--- config.mk ---
export PLATFORM = ihp-sg13g2
export DESIGN_NAME = multicycle_control_unit
export DESIGN_NICKNAME = d
export VERILOG_FILES = /design/src/rtl/multicycle_control_unit.sv
export SDC_FILE = /design/constraint.sdc
export NUM_CORES = 1
export LEC_CHECK = 0
export ABC_CLOCK_PERIOD_IN_PS = 1300
export BUFFER_PORTS_ARGS = -buffer_cell sg13g2_buf_2
export CAP_MARGIN = 30
export CORE_UTILIZATION = 45
export DETAILED_ROUTE_END_ITERATION = 7
export PLACE_DENSITY_LB_ADDON = 0.08
export SYNTH_ARGS = -nofsm -noshare
export SYNTH_HDL_FRONTEND = slang
export SYNTH_SLANG_ARGS = --single-unit
--- constraint.sdc ---
create_clock -name clk -period 1.3 [get_ports clk]
set_clock_uncertainty 0.15 [all_clocks]
set_input_delay 0.13 -clock clk [delete_from_list [all_inputs] [get_ports clk]]
set_output_delay 0.13 -clock clk [all_outputs]
set_load 0.005 [all_outputs]
--- src/rtl/multicycle_control_unit.sv ---
// Multi-cycle FETCH/DECODE/EXEC/MEM/WB control sequencer for the RISC core.
// Define CU_STACK_EN to enable JAL push, RET pop and stop_bit returns through the stack.
module multicycle_control_unit #(
  parameter int unsigned FUNC_W      = 5,
  parameter int unsigned OP_W        = 2,
  parameter int unsigned ALUOP_W     = 4,
  parameter int unsigned MEM_TIMEOUT = 15
) (
  input  logic               clk,
  input  logic               reset,
  input  logic [OP_W-1:0]    op,
  input  logic [FUNC_W-1:0]  func,
  input  logic               stop_bit,
  input  logic               zero,
  input  logic               mem_ready,
  input  logic               stack_empty,
  output logic [1:0]         PCSrc,
  output logic               pc_wr,
  output logic               ir_wr,
  output logic               StackRd,
  output logic               StackWr,
  output logic               RegWr,
  output logic               RegSrc,
  output logic               ExtOp,
  output logic [ALUOP_W-1:0] ALUOp,
  output logic [1:0]         ALUSrc,
  output logic               MemRd,
  output logic               MemWr,
  output logic               WBData,
  output logic [2:0]         state,
  output logic               illegal,
  output logic               bus_err
);

  localparam int unsigned CNT_W = $clog2(MEM_TIMEOUT + 1);

  typedef enum logic [2:0] {
    S_FETCH  = 3'd0,
    S_DECODE = 3'd1,
    S_EXEC   = 3'd2,
    S_MEM    = 3'd3,
    S_WB     = 3'd4
  } state_t;

  typedef enum logic [4:0] {
    I_AND, I_ADD, I_SUB, I_CMP, I_J, I_JAL, I_RET, I_ANDI, I_ADDI,
    I_LW, I_SW, I_BEQ, I_SLL, I_SRL, I_SLLV, I_SRLV, I_ILL
  } ins_t;

  state_t           r_state;
  ins_t             r_ins;
  logic             r_stop;
  logic [CNT_W-1:0] r_wait;
  ins_t             w_dec_ins;
  logic             w_stop;
  logic             w_timeout;
  logic             w_fin;
  logic [1:0]       w_sel;

  // Map raw IR fields onto one instruction code; anything undefined is I_ILL.
  function automatic ins_t classify(input logic [OP_W-1:0] o, input logic [FUNC_W-1:0] f);
    ins_t r;
    r = I_ILL;
    if ((o >> 2) == '0) begin
      case (o[1:0])
        2'd0: case (f)
          FUNC_W'(0): r = I_AND;
          FUNC_W'(1): r = I_ADD;
          FUNC_W'(2): r = I_SUB;
          FUNC_W'(3): r = I_CMP;
          default:    r = I_ILL;
        endcase
        2'd1: case (f)
          FUNC_W'(0): r = I_J;
`ifdef CU_STACK_EN
          FUNC_W'(1): r = I_JAL;
          FUNC_W'(2): r = I_RET;
`else
          FUNC_W'(1): r = I_J;
`endif
          default:    r = I_ILL;
        endcase
        2'd2: case (f)
          FUNC_W'(0): r = I_ANDI;
          FUNC_W'(1): r = I_ADDI;
          FUNC_W'(2): r = I_LW;
          FUNC_W'(3): r = I_SW;
          FUNC_W'(4): r = I_BEQ;
          default:    r = I_ILL;
        endcase
        default: case (f)
          FUNC_W'(0): r = I_SLL;
          FUNC_W'(1): r = I_SRL;
          FUNC_W'(2): r = I_SLLV;
          FUNC_W'(3): r = I_SRLV;
          default:    r = I_ILL;
        endcase
      endcase
    end
    return r;
  endfunction

  assign w_dec_ins = classify(op, func);
  assign w_timeout = (r_wait == CNT_W'(MEM_TIMEOUT));
  assign state     = r_state;

`ifdef CU_STACK_EN
  assign w_stop = stop_bit;
`else
  logic w_unused;
  assign w_stop   = 1'b0;
  assign w_unused = stop_bit;
`endif

  always_ff @(posedge clk or negedge reset) begin
    if (!reset) begin
      r_state <= S_FETCH;
      r_ins   <= I_ILL;
      r_stop  <= 1'b0;
      r_wait  <= '0;
    end else begin
      case (r_state)
        S_FETCH: r_state <= S_DECODE;
        S_DECODE: begin
          r_ins  <= w_dec_ins;
          r_stop <= w_stop;
          case (w_dec_ins)
            I_J, I_JAL, I_RET, I_ILL: r_state <= S_FETCH;
            default:                  r_state <= S_EXEC;
          endcase
        end
        S_EXEC: begin
          r_wait <= '0;
          case (r_ins)
            I_LW, I_SW: r_state <= S_MEM;
            I_BEQ:      r_state <= S_FETCH;
            default:    r_state <= S_WB;
          endcase
        end
        S_MEM: begin
          if (mem_ready)      r_state <= (r_ins == I_LW) ? S_WB : S_FETCH;
          else if (w_timeout) r_state <= S_FETCH;
          else                r_wait  <= r_wait + CNT_W'(1);
        end
        default: r_state <= S_FETCH;
      endcase
    end
  end

  always_comb begin
    ir_wr   = 1'b0;
    pc_wr   = 1'b0;
    PCSrc   = 2'b00;
    StackRd = 1'b0;
    StackWr = 1'b0;
    RegWr   = 1'b0;
    RegSrc  = 1'b0;
    ExtOp   = 1'b0;
    ALUOp   = '0;
    ALUSrc  = 2'b00;
    MemRd   = 1'b0;
    MemWr   = 1'b0;
    WBData  = 1'b0;
    illegal = 1'b0;
    bus_err = 1'b0;
    w_fin   = 1'b0;
    w_sel   = 2'b00;
    // Datapath selects track the latched instruction from EXEC onward.
    if (r_state == S_EXEC || r_state == S_MEM || r_state == S_WB) begin
      case (r_ins)
        I_AND:        ALUOp = ALUOP_W'(2);
        I_SUB, I_CMP: ALUOp = ALUOP_W'(1);
        I_ANDI:       begin ALUOp = ALUOP_W'(2); ALUSrc = 2'b01; end
        I_ADDI, I_LW: begin ALUSrc = 2'b01; ExtOp = 1'b1; end
        I_SW:         begin ALUSrc = 2'b01; ExtOp = 1'b1; RegSrc = 1'b1; end
        I_BEQ:        begin ALUOp = ALUOP_W'(1); ExtOp = 1'b1; RegSrc = 1'b1; end
        I_SLL:        begin ALUOp = ALUOP_W'(3); ALUSrc = 2'b10; end
        I_SRL:        begin ALUOp = ALUOP_W'(4); ALUSrc = 2'b10; end
        I_SLLV:       ALUOp = ALUOP_W'(3);
        I_SRLV:       ALUOp = ALUOP_W'(4);
        default:      ;
      endcase
    end
    case (r_state)
      S_FETCH: ir_wr = 1'b1;
      S_DECODE: begin
        case (w_dec_ins)
          I_J:   begin pc_wr = 1'b1; PCSrc = 2'b10; end
          I_JAL: begin pc_wr = 1'b1; PCSrc = 2'b10; StackWr = 1'b1; end
          I_RET: begin
            pc_wr = 1'b1;
            if (stack_empty) illegal = 1'b1;
            else begin PCSrc = 2'b11; StackRd = 1'b1; end
          end
          I_ILL: begin pc_wr = 1'b1; illegal = 1'b1; end
          default: ;
        endcase
      end
      S_EXEC: begin
        if (r_ins == I_BEQ) begin
          w_fin = 1'b1;
          w_sel = zero ? 2'b01 : 2'b00;
        end
      end
      S_MEM: begin
        // A ready in the timeout cycle still completes the access.
        if (mem_ready || !w_timeout) begin
          MemRd = (r_ins == I_LW);
          MemWr = (r_ins == I_SW);
        end
        if (mem_ready && r_ins == I_SW) w_fin = 1'b1;
        if (!mem_ready && w_timeout) begin
          bus_err = 1'b1;
          pc_wr   = 1'b1;
        end
      end
      S_WB: begin
        RegWr  = (r_ins != I_CMP);
        WBData = (r_ins == I_LW);
        w_fin  = 1'b1;
      end
      default: ;
    endcase
    if (w_fin) begin
      pc_wr = 1'b1;
      if (r_stop) begin
        if (stack_empty) illegal = 1'b1;
        else begin PCSrc = 2'b11; StackRd = 1'b1; end
      end else begin
        PCSrc = w_sel;
      end
    end
`ifndef CU_STACK_EN
    StackRd = 1'b0;
    StackWr = 1'b0;
`endif
  end

endmodule

======== Word level (Yosys, flattened, before mapping) ========
Cells that the tools add are included.
operators by class
  add/subtract/negate cells ............... 1
  equal/unequal tests ..................... 30
  muxes and demuxes ....................... 47
  reductions and logical operators ........ 25
operator list
  kind                 count
  $eq 5x4->1 const B   8
  $pmux 5 s4           2
  $eq 5x3->1 const B   5
  $pmux 5 s5           1
  $pmux 3 s4           2
  $mux 1               22
  $eq 5x2->1 const B   4
  $reduce_or 2->1      8
  $pmux 5 s3           1
  $mux 3               4
  $reduce_or 4->1      3
  $logic_not 5->1      2
  $mux 2               5
  $mux 4               2
  $pmux 2 s2           2
  $pmux 4 s2           1
  $eq 3x2->1 const B   2
  $pmux 3 s2           1
  $eq 5x1->1 const B   1
  $eq 5x5->1 const B   1
  $mux 5               1
  $ne 5x2->1 const B   1
  $add 4x1->4 const B  1
  $eq 4x4->1 const B   1
  other kinds (16)     22
word-level totals
  register bits ........................... 12
  bits of input ports ..................... 13
  output and inout bits ................... 23
  word-level logic and storage cells ...... 106

======== Depth between registers and ports, before layout ========
Gate-level depths: netlist (run 1).
  word-level depth ........................ 9
  depth in mapped cells ................... 5
  depth with buffers taken out ............ 4

======== Least setup slack after synthesis (run 1) ========
OpenSTA, ideal clock, no wires.
  path type ............................... reg2out
  from .................................... register r_wait[0]
  to ...................................... output port pc_wr
  data arrival time ....................... 0.748 ns
  data required time ...................... 1.020 ns
  setup slack ............................. 0.272 ns
  cell stages (with the launch flop) ...... 5
  path buffers ............................ 0
  cell sequence ........................... dfrbpq_1 > nand4_1 > nor3_1 > a221oi_1 > o21ai_1
on the way
  longest elaborated chain between the ends .. 5
RTL lines
  what                      line  text
  start: declaration        53    logic [CNT_W-1:0] r_wait;
  start signal: assignment  143   else r_wait <= r_wait + CNT_W'(1);
  $eq 4x4->1                104   assign w_timeout = (r_wait == CNT_W'(MEM_TIMEOUT));
  $logic_and 1x1->1         212   if (!mem_ready && w_timeout) begin
  $mux 1                    212
  $pmux 1 s2                184   case (r_state)
  $mux 1                    224   if (w_fin) begin
  end: declaration          18    output logic pc_wr,
Every way passes these cells.

======== Worst setup path after layout (run 1) ========
  from .................................... register r_wait[1]
  to ...................................... output port MemRd
on the way
  longest elaborated chain between the ends .. 5
RTL lines
  what              line  text
  $eq 4x4->1        104
  $logic_not 1->1   207   if (mem_ready || !w_timeout) begin
  $logic_or 1x1->1  207
  $mux 1            207
  $mux 1            184
  end: declaration  27    output logic MemRd,
Every way passes these cells.

==> tab_implementation.tex, run 1 <==
\begin{tabular}{lr}
\hline
Metric & Value \\
\hline
\multicolumn{2}{l}{\textbf{Placement}} \\
DPL Wire Length & 3280 um \\
Cell count after placement & 174 \\
RD Place Congestion & 0.4969 \\
Placed instance area & 0.002072 mm2 \\
Port-buffer cells & 30 \\
\multicolumn{2}{l}{\textbf{Critical path}} \\
Crit Reg-Reg Endpoint & state[0]\$\_DFFE\_PN0P\_ \\
Arrival time at the worst endpoint & 970 ps \\
Required time of the critical path & 1020 ps \\
Kind of start point of the critical path & register \\
Logic depth of the worst register-to-register path & 6 \\
Crit. Startpoint & r\_wait[1]\$\_DFFE\_PN0P\_ \\
Worst Setup End Kind & output pin \\
Start-to-end type of the worst setup path & reg2out \\
Largest fanout on the critical path & 4 \\
Worst R2R Setup Slack & 150 ps \\
Worst setup endpoint & MemRd \\
Worst R2R Start & r\_wait[1]\$\_DFFE\_PN0P\_ \\
\multicolumn{2}{l}{\textbf{Final layout}} \\
Finished Cell Area & 0.002341 mm2 \\
Share of final-layout standard cells stronger than drive strength 1 & 0.3015 \\
Antenna Cells & 0 \\
Net count of the finished layout & 214 \\
Leading cell type in the layout, fill and taps excluded & buf\_2 \\
Fin cells & 199 \\
Highest-count cells in the layout ignoring fill and taps & buf\_2, buf\_1, a21oi\_1, nor2\_1 \\
Relative area change from synthesis to final layout & 30.70\% \\
\multicolumn{2}{l}{\textbf{Logic synthesis}} \\
Instance count of the mapped netlist & 140 \\
Synthesized area & 0.001791 mm2 \\
Sequential share of the synthesized area & 0.3283 \\
Number of library cell types mapped by synthesis & 28 \\
Number of synthesized register bits & 12 \\
Avg Synthesized Cell Area & 12.79 um2 \\
Yosys warning count & 1 \\
\multicolumn{2}{l}{\textbf{Clock tree}} \\
Total clock buffers created by CTS & 3 \\
Clock Tree Buf Depth & 2 \\
Clock slew seen by the registers of the worst setup and hold paths & 70 ps \\
Number of H-tree levels & 1 \\
TritonCTS clock tree & done \\
Root buffer cell & buf\_2 \\
Clock sink count & 12 \\
Worst-Skew Late Latency & 170 ps \\
\multicolumn{2}{l}{\textbf{Power and ir drop}} \\
Total power after layout & 1.461 mW \\
Leakage & 97.97 nW \\
Highest ir drop seen on vdd & 0.01293 V \\
Power density of the placed cells & 624.2 mW/mm2 \\
\multicolumn{2}{l}{\textbf{STA}} \\
Time the final worst path needs with I/O delays and setup & 1249 ps \\
Hold violation total from the final report & 0 \\
Final setup violation count & 0 \\
Pin slew with the least headroom to its limit & 229.7 ps \\
Final clock period utilization by the worst path & 0.9605 \\
Worst-case hold slack & 35.07 ps \\
Highest clock rate & 0.8008 GHz \\
Final Slew Violations & 0 \\
Slew HR & 0.9084 \\
Total negative slack & 0 ps \\
Number of max-fanout violations in the final report & 0 \\
Unrepaired setup endpoints after global routing & yes \\
\multicolumn{2}{l}{\textbf{Route}} \\
Violation count after the first detailed-routing iteration & 75 \\
Post-detailed-route wirelength per cell & 21.85 um \\
Average vias per placed instance & 6.075 \\
Vias & 1209 \\
Drc violations & 0 \\
Count of TritonRoute iterations in the first routing pass & 4 \\
Overall routed net length & 4348 um \\
Remaining antenna violation count & 0 \\
\multicolumn{2}{l}{\textbf{Outcome}} \\
Status & completed \\
\multicolumn{2}{l}{\textbf{Worst hold path}} \\
Type of the worst min-delay path & in2async \\
\multicolumn{2}{l}{\textbf{Run}} \\
Maxcap violations & 0 \\
\multicolumn{2}{l}{\textbf{Floorplan}} \\
Total number of tap cells & 0 \\
IO Pins & 36 \\
Chip width & 98.09 um \\
Floorplan row count & 16 \\
Die boundary height & 98.09 um \\
Area of the die & 0.009621 mm2 \\
Starting utilization of the core area & 0.4745 \\
Placeable core region & 0.003774 mm2 \\
\multicolumn{2}{l}{\textbf{GRT}} \\
Number of antenna violations at the first check in global routing & 0 \\
Wire length of the first global-routing pass & 6789 um \\
Vias in the first global route & 1133 \\
Total congestion overflow & 0 \\
Largest net degree at the start of global routing & 9 \\
Gr usage total & 0.06292 \\
\hline
\end{tabular}
==> cell families after synthesis <==
family | after synthesis | synth area share
compound gates | 35 | 0.1985
xor+xnor | 3 | 0.02432
buf+inv | 17 | 0.07295
flops | 12 | 0.3283
other cells | 1 | 0.004053
simple gates | 72 | 0.3719
==> how the worst min path moves through the flow <==
stage,start,to,slack (ps),cells after the start
floorplan,reset,r_ins[0]$_DFFE_PN0P_,80,0
global placement,r_wait[3]$_DFFE_PN0P_,r_wait[3]$_DFFE_PN0P_,140,2
detailed placement,r_wait[3]$_DFFE_PN0P_,r_wait[3]$_DFFE_PN0P_,150,2
CTS,reset,state[2]$_DFFE_PN0P_,30,1
global route,reset,state[2]$_DFFE_PN0P_,20,1
finish,reset,state[2]$_DFFE_PN0P_,40,1
==> final cells by class <==
| class | count | area, um2 |
|---|---|---|
| Inverter | 8 | 45.36 |
| Fill cell | 225 | 1433 |
| Tie cell | 3 | 21.77 |
| Timing Repair Buffer | 63 | 524.4 |
| Multi-Input combinational cell | 110 | 1114 |
| Sequential cell | 12 | 607.8 |
| Clock buffer | 3 | 27.22 |
==> synth_stat cells, drive strengths merged <==
master	n	area share
nand2	11	0.045
nor2b	8	0.043
and3	1	0.0071
or3	2	0.014
buf	9	0.049
nand3b	1	0.0071
xnor2	3	0.024
and4	2	0.016
dfrbpq	12	0.33
a21oi	13	0.066
nand3	8	0.041
nor3	8	0.045
or2	1	0.0051
o21ai	11	0.056
a22oi	4	0.024
nor4	2	0.012
a21o	4	0.028
a221oi	3	0.024
tielo	1	0.0041
nand4	6	0.036
nor2	13	0.053
inv	8	0.024
nand2b	9	0.049
==> metal layers <==
layer,routed length (um),up-vias,GRT usage
Metal4,162,0,0
Metal1,-,617,-
Metal5,0,-,0
Metal3,2059,31,0.1010
Metal2,2126,561,0.1578
==> critical path, stage by stage (launching register included) <==
cell,delay [ps]
dfrbpq_2,220
nand4_1,140
buf_2,110
o21ai_1,160
nor3_1,80
buf_2,90
==> power by group <==
part,switching [mW],internal (mW)
Clock,0.0733,0.0463
Combinational,0.313,0.258
Sequential,0.0917,0.679
Total,0.478,0.983
==> per-stage QoR <==
stage          setup WS [ps]  utilization
4_1_cts                1.546       0.5683
2_1_floorplan          271.7            -
3_3_place_gp           148.3       0.5490
3_5_place_dp           138.7       0.5490
5_1_grt               -53.54       0.6202
6_report               51.30       0.6202
==> flip-flops by register name (all words and copies together) (netlist names) <==
| register | flops |
|---|---|
| r_ins | 5 |
| state | 3 |
| r_wait | 4 |
==> timing repair <==
action	4_1_cts	5_1_grt
setup buffers	4	18
setup endpoints to repair	11	14
gates resized for setup	7	16
hold buffers	0	0
pin swaps	2	9
gates cloned	0	0
Note: power is estimated with default switching activity, not from simulation.
==> run 2: changes to the inputs <==
--- a/config.mk
+++ b/config.mk
@@ -6,5 +6,5 @@
 export NUM_CORES = 1
 export LEC_CHECK = 0
-export ABC_CLOCK_PERIOD_IN_PS = 1300
+export ABC_CLOCK_PERIOD_IN_PS = 1200
 export BUFFER_PORTS_ARGS = -buffer_cell sg13g2_buf_2
 export CAP_MARGIN = 30
==> constraint.sdc (replaced) <==
create_clock -name clk -period 1.2 [get_ports clk]
set_clock_uncertainty 0.15 [all_clocks]
set_input_delay 0.12 -clock clk [delete_from_list [all_inputs] [get_ports clk]]
set_output_delay 0.12 -clock clk [all_outputs]
set_load 0.01 [all_outputs]
==> tab_implementation.tex, run 2 (same netlist as run 1, synthesis figures left out) <==
\begin{tabular}{lr}
\hline
Metric & Value \\
\hline
\multicolumn{2}{l}{\textbf{Power and ir drop}} \\
Switch Pwr & 0.5682 mW (was 0.4777 mW) \\
Total internal power & 1.150 mW (was 0.9833 mW) \\
Part of the total power dissipated in the clock network & 0.075 (was 0.082) \\
Proportion of power drawn by flip-flops and latches & 0.477 (was 0.528) \\
Leakage & 87.99 nW (was 97.97 nW) \\
Total power after layout & 1.718 mW (was 1.461 mW) \\
Power density of the placed cells & 677.8 mW/mm2 (was 624.2 mW/mm2) \\
Power share of the combinational group & 0.448 (was 0.390) \\
Highest ir drop seen on vdd & 0.01018 V (was 0.01293 V) \\
Switching power share of the total & 0.3308 (was 0.3270) \\
\multicolumn{2}{l}{\textbf{Floorplan}} \\
Total number of tap cells & 0 (unchanged) \\
Area of the die & 0.009621 mm2 (unchanged) \\
Chip width & 98.09 um (unchanged) \\
Starting utilization of the core area & 0.4745 (unchanged) \\
Die boundary height & 98.09 um (unchanged) \\
Floorplan row count & 16 (unchanged) \\
Placeable core region & 0.003774 mm2 (unchanged) \\
IO Pins & 36 (unchanged) \\
\multicolumn{2}{l}{\textbf{Clock tree}} \\
TritonCTS clock tree & done (unchanged) \\
Clock slew seen by the registers of the worst setup and hold paths & 70 ps (about the same) \\
Clock sink count & 12 (unchanged) \\
Clock Tree Buf Depth & 2 (unchanged) \\
Number of H-tree levels & 1 (unchanged) \\
Root buffer cell & buf\_2 (unchanged) \\
Number of hold-repair buffers added at the cts stage & 0 (unchanged) \\
Total clock buffers created by CTS & 3 (unchanged) \\
Worst-Skew Late Latency & 170 ps (about the same) \\
\multicolumn{2}{l}{\textbf{STA}} \\
Time the final worst path needs with I/O delays and setup & 1269 ps \\
Number of max-fanout violations in the final report & 0 (unchanged) \\
Final setup violation count & 10 (was 0) \\
Total negative slack & -367.6 ps (was 0 ps) \\
Final Slew Violations & 0 (unchanged) \\
Slew HR & 0.9199 (was 0.9084) \\
Pin slew with the least headroom to its limit & 200.9 ps (was 229.7 ps) \\
Worst-case hold slack & 23.34 ps (was 35.07 ps) \\
Crit path setup slack, layout & -69.30 ps (was 51.30 ps) \\
Hold violation total from the final report & 0 (unchanged) \\
Highest clock rate & 0.7878 GHz \\
Final clock period utilization by the worst path & 1.058 \\
Unrepaired setup endpoints after global routing & yes (unchanged) \\
\multicolumn{2}{l}{\textbf{Final layout}} \\
Antenna Cells & 0 (unchanged) \\
Largest reg by FF count & r\_ins (unchanged) \\
Leading cell type in the layout, fill and taps excluded & buf\_2 (unchanged) \\
Finished Cell Area & 0.002535 mm2 (was 0.002341 mm2) \\
Largest register FFs & 5 (unchanged) \\
Highest-count cells in the layout ignoring fill and taps & buf\_2, buf\_1, o21ai\_1, a21oi\_1 (was buf\_2, buf\_1, a21oi\_1, nor2\_1) \\
Share of final-layout standard cells stronger than drive strength 1 & 0.3868 (was 0.3015) \\
Fin util & 0.6716 (was 0.6202) \\
Fin cells & 212 (was 199) \\
Net count of the finished layout & 227 (was 214) \\
Relative area change from synthesis to final layout & 41.54\% (was 30.70\%) \\
\multicolumn{2}{l}{\textbf{Placement}} \\
Pre-CTS worst setup slack & 49.92 ps (was 138.7 ps) \\
Placed instance area & 0.002107 mm2 (was 0.002072 mm2) \\
Cell count after placement & 178 (was 174) \\
RD Place Congestion & 0.4915 (was 0.4969) \\
DPL Wire Length & 3160 um (was 3280 um) \\
Port-buffer cells & 30 (unchanged) \\
\multicolumn{2}{l}{\textbf{GRT}} \\
GRT Max-Usage Layer & Metal2 (unchanged) \\
Vias in the first global route & 1216 (was 1133) \\
Metal3 usage in global routing & 0.1014 (was 0.1010) \\
GR Metal4 Demand/Resource & 0.002604 (was 0) \\
Total congestion overflow & 0 (unchanged) \\
Wire length of the first global-routing pass & 6876 um (was 6789 um) \\
Largest net degree at the start of global routing & 9 (unchanged) \\
Gr usage total & 0.06370 (was 0.06292) \\
Number of antenna violations at the first check in global routing & 0 (unchanged) \\
Global routing usage on Metal2 & 0.1583 (was 0.1578) \\
\multicolumn{2}{l}{\textbf{Critical path}} \\
Kind of start point of the critical path & register (unchanged) \\
Largest fanout on the critical path & 6 (was 4) \\
Start-to-end type of the worst setup path & reg2out (unchanged) \\
Worst Setup End Kind & output pin (unchanged) \\
Required time of the critical path & 930 ps (was 1020 ps) \\
Arrival time at the worst endpoint & 1000 ps (was 970 ps) \\
\multicolumn{2}{l}{\textbf{Outcome}} \\
Status & complete, but fails checks (was completed) \\
Failing checks & setup timing \\
\multicolumn{2}{l}{\textbf{Run}} \\
Maxcap violations & 0 (unchanged) \\
\multicolumn{2}{l}{\textbf{Route}} \\
Overall routed net length & 4664 um (was 4348 um) \\
Post-detailed-route wirelength per cell & 22.00 um (was 21.85 um) \\
Remaining antenna violation count & 0 (unchanged) \\
Average vias per placed instance & 5.920 (was 6.075) \\
Drc violations & 0 (unchanged) \\
Vias & 1255 (was 1209) \\
Count of TritonRoute iterations in the first routing pass & 4 (unchanged) \\
Violation count after the first detailed-routing iteration & 93 (was 75) \\
\multicolumn{2}{l}{\textbf{Worst hold path}} \\
Type of the worst min-delay path & in2async (unchanged) \\
\hline
\end{tabular}
==> run 2: changes by cell type in the layout (fill, tap and decap cells not counted), moves of 4 or more <==
cell    delta
buf_2     +10
buf_4      +4
nor2_1     -4
nor2_2     +4
==> run 2: repair_timing <==
item | CTS | global route
pin swaps | 12 | 11
endpoints found under the setup margin | 13 | 18
gates resized for setup | 18 | 28
setup buffers | 19 | 12
==> run 2: cell type report <==
cell class | instances | area [um2]
Fill cell | 217 | 1239
Multi-Input combinational cell | 110 | 1150
Timing Repair Buffer | 76 | 682.2
Sequential cell | 12 | 602.4
Inverter | 8 | 50.80
Clock buffer | 3 | 27.22
Tie cell | 3 | 21.77
==> run 2: final timing paths <==
check / from / to / slack [ps] / cells after the start
min: reset / state[2]$_DFFE_PN0P_ / 20 / 1
max in group asynchronous: reset / r_wait[1]$_DFFE_PN0P_ / 680 / 2
min in group clk: op[0] / r_ins[2]$_DFFE_PN0P_ / 70 / 3
max: state[1]$_DFFE_PN0P_ / ALUOp[1] / -70 / 6
min reg2reg: r_wait[3]$_DFFE_PN0P_ / r_wait[3]$_DFFE_PN0P_ / 170 / 2
max reg2reg: r_wait[1]$_DFFE_PN0P_ / state[0]$_DFFE_PN0P_ / 20 / 7
==> run 2: metal layers <==
metal	wire length, um	share of wire	vias up
Metal5	0	0	-
Metal4	280	0.060	0
Metal3	2084	0.45	47
Metal2	2299	0.49	566
Metal1	-	-	642
==> run 2: critical path: stages (launching register included) <==
cell and delay, ps:
dfrbpq_2 220, nor2b_2 140, buf_1 100, o21ai_1 80, buf_4 110, a21oi_1 80, buf_2 100
==> run 2: power by group through the flow <==
stage / Clock [mW] / Sequential (mW) / Combinational [mW]
5_1_grt: 0.147 / 0.829 / 0.852
4_1_cts: 0.133 / 0.805 / 0.659
3_5_place_dp: 0 / 0.807 / 0.552
6_report: 0.129 / 0.820 / 0.769
3_3_place_gp: 0 / 0.802 / 0.542
2_1_floorplan: 0 / 0.799 / 0.365
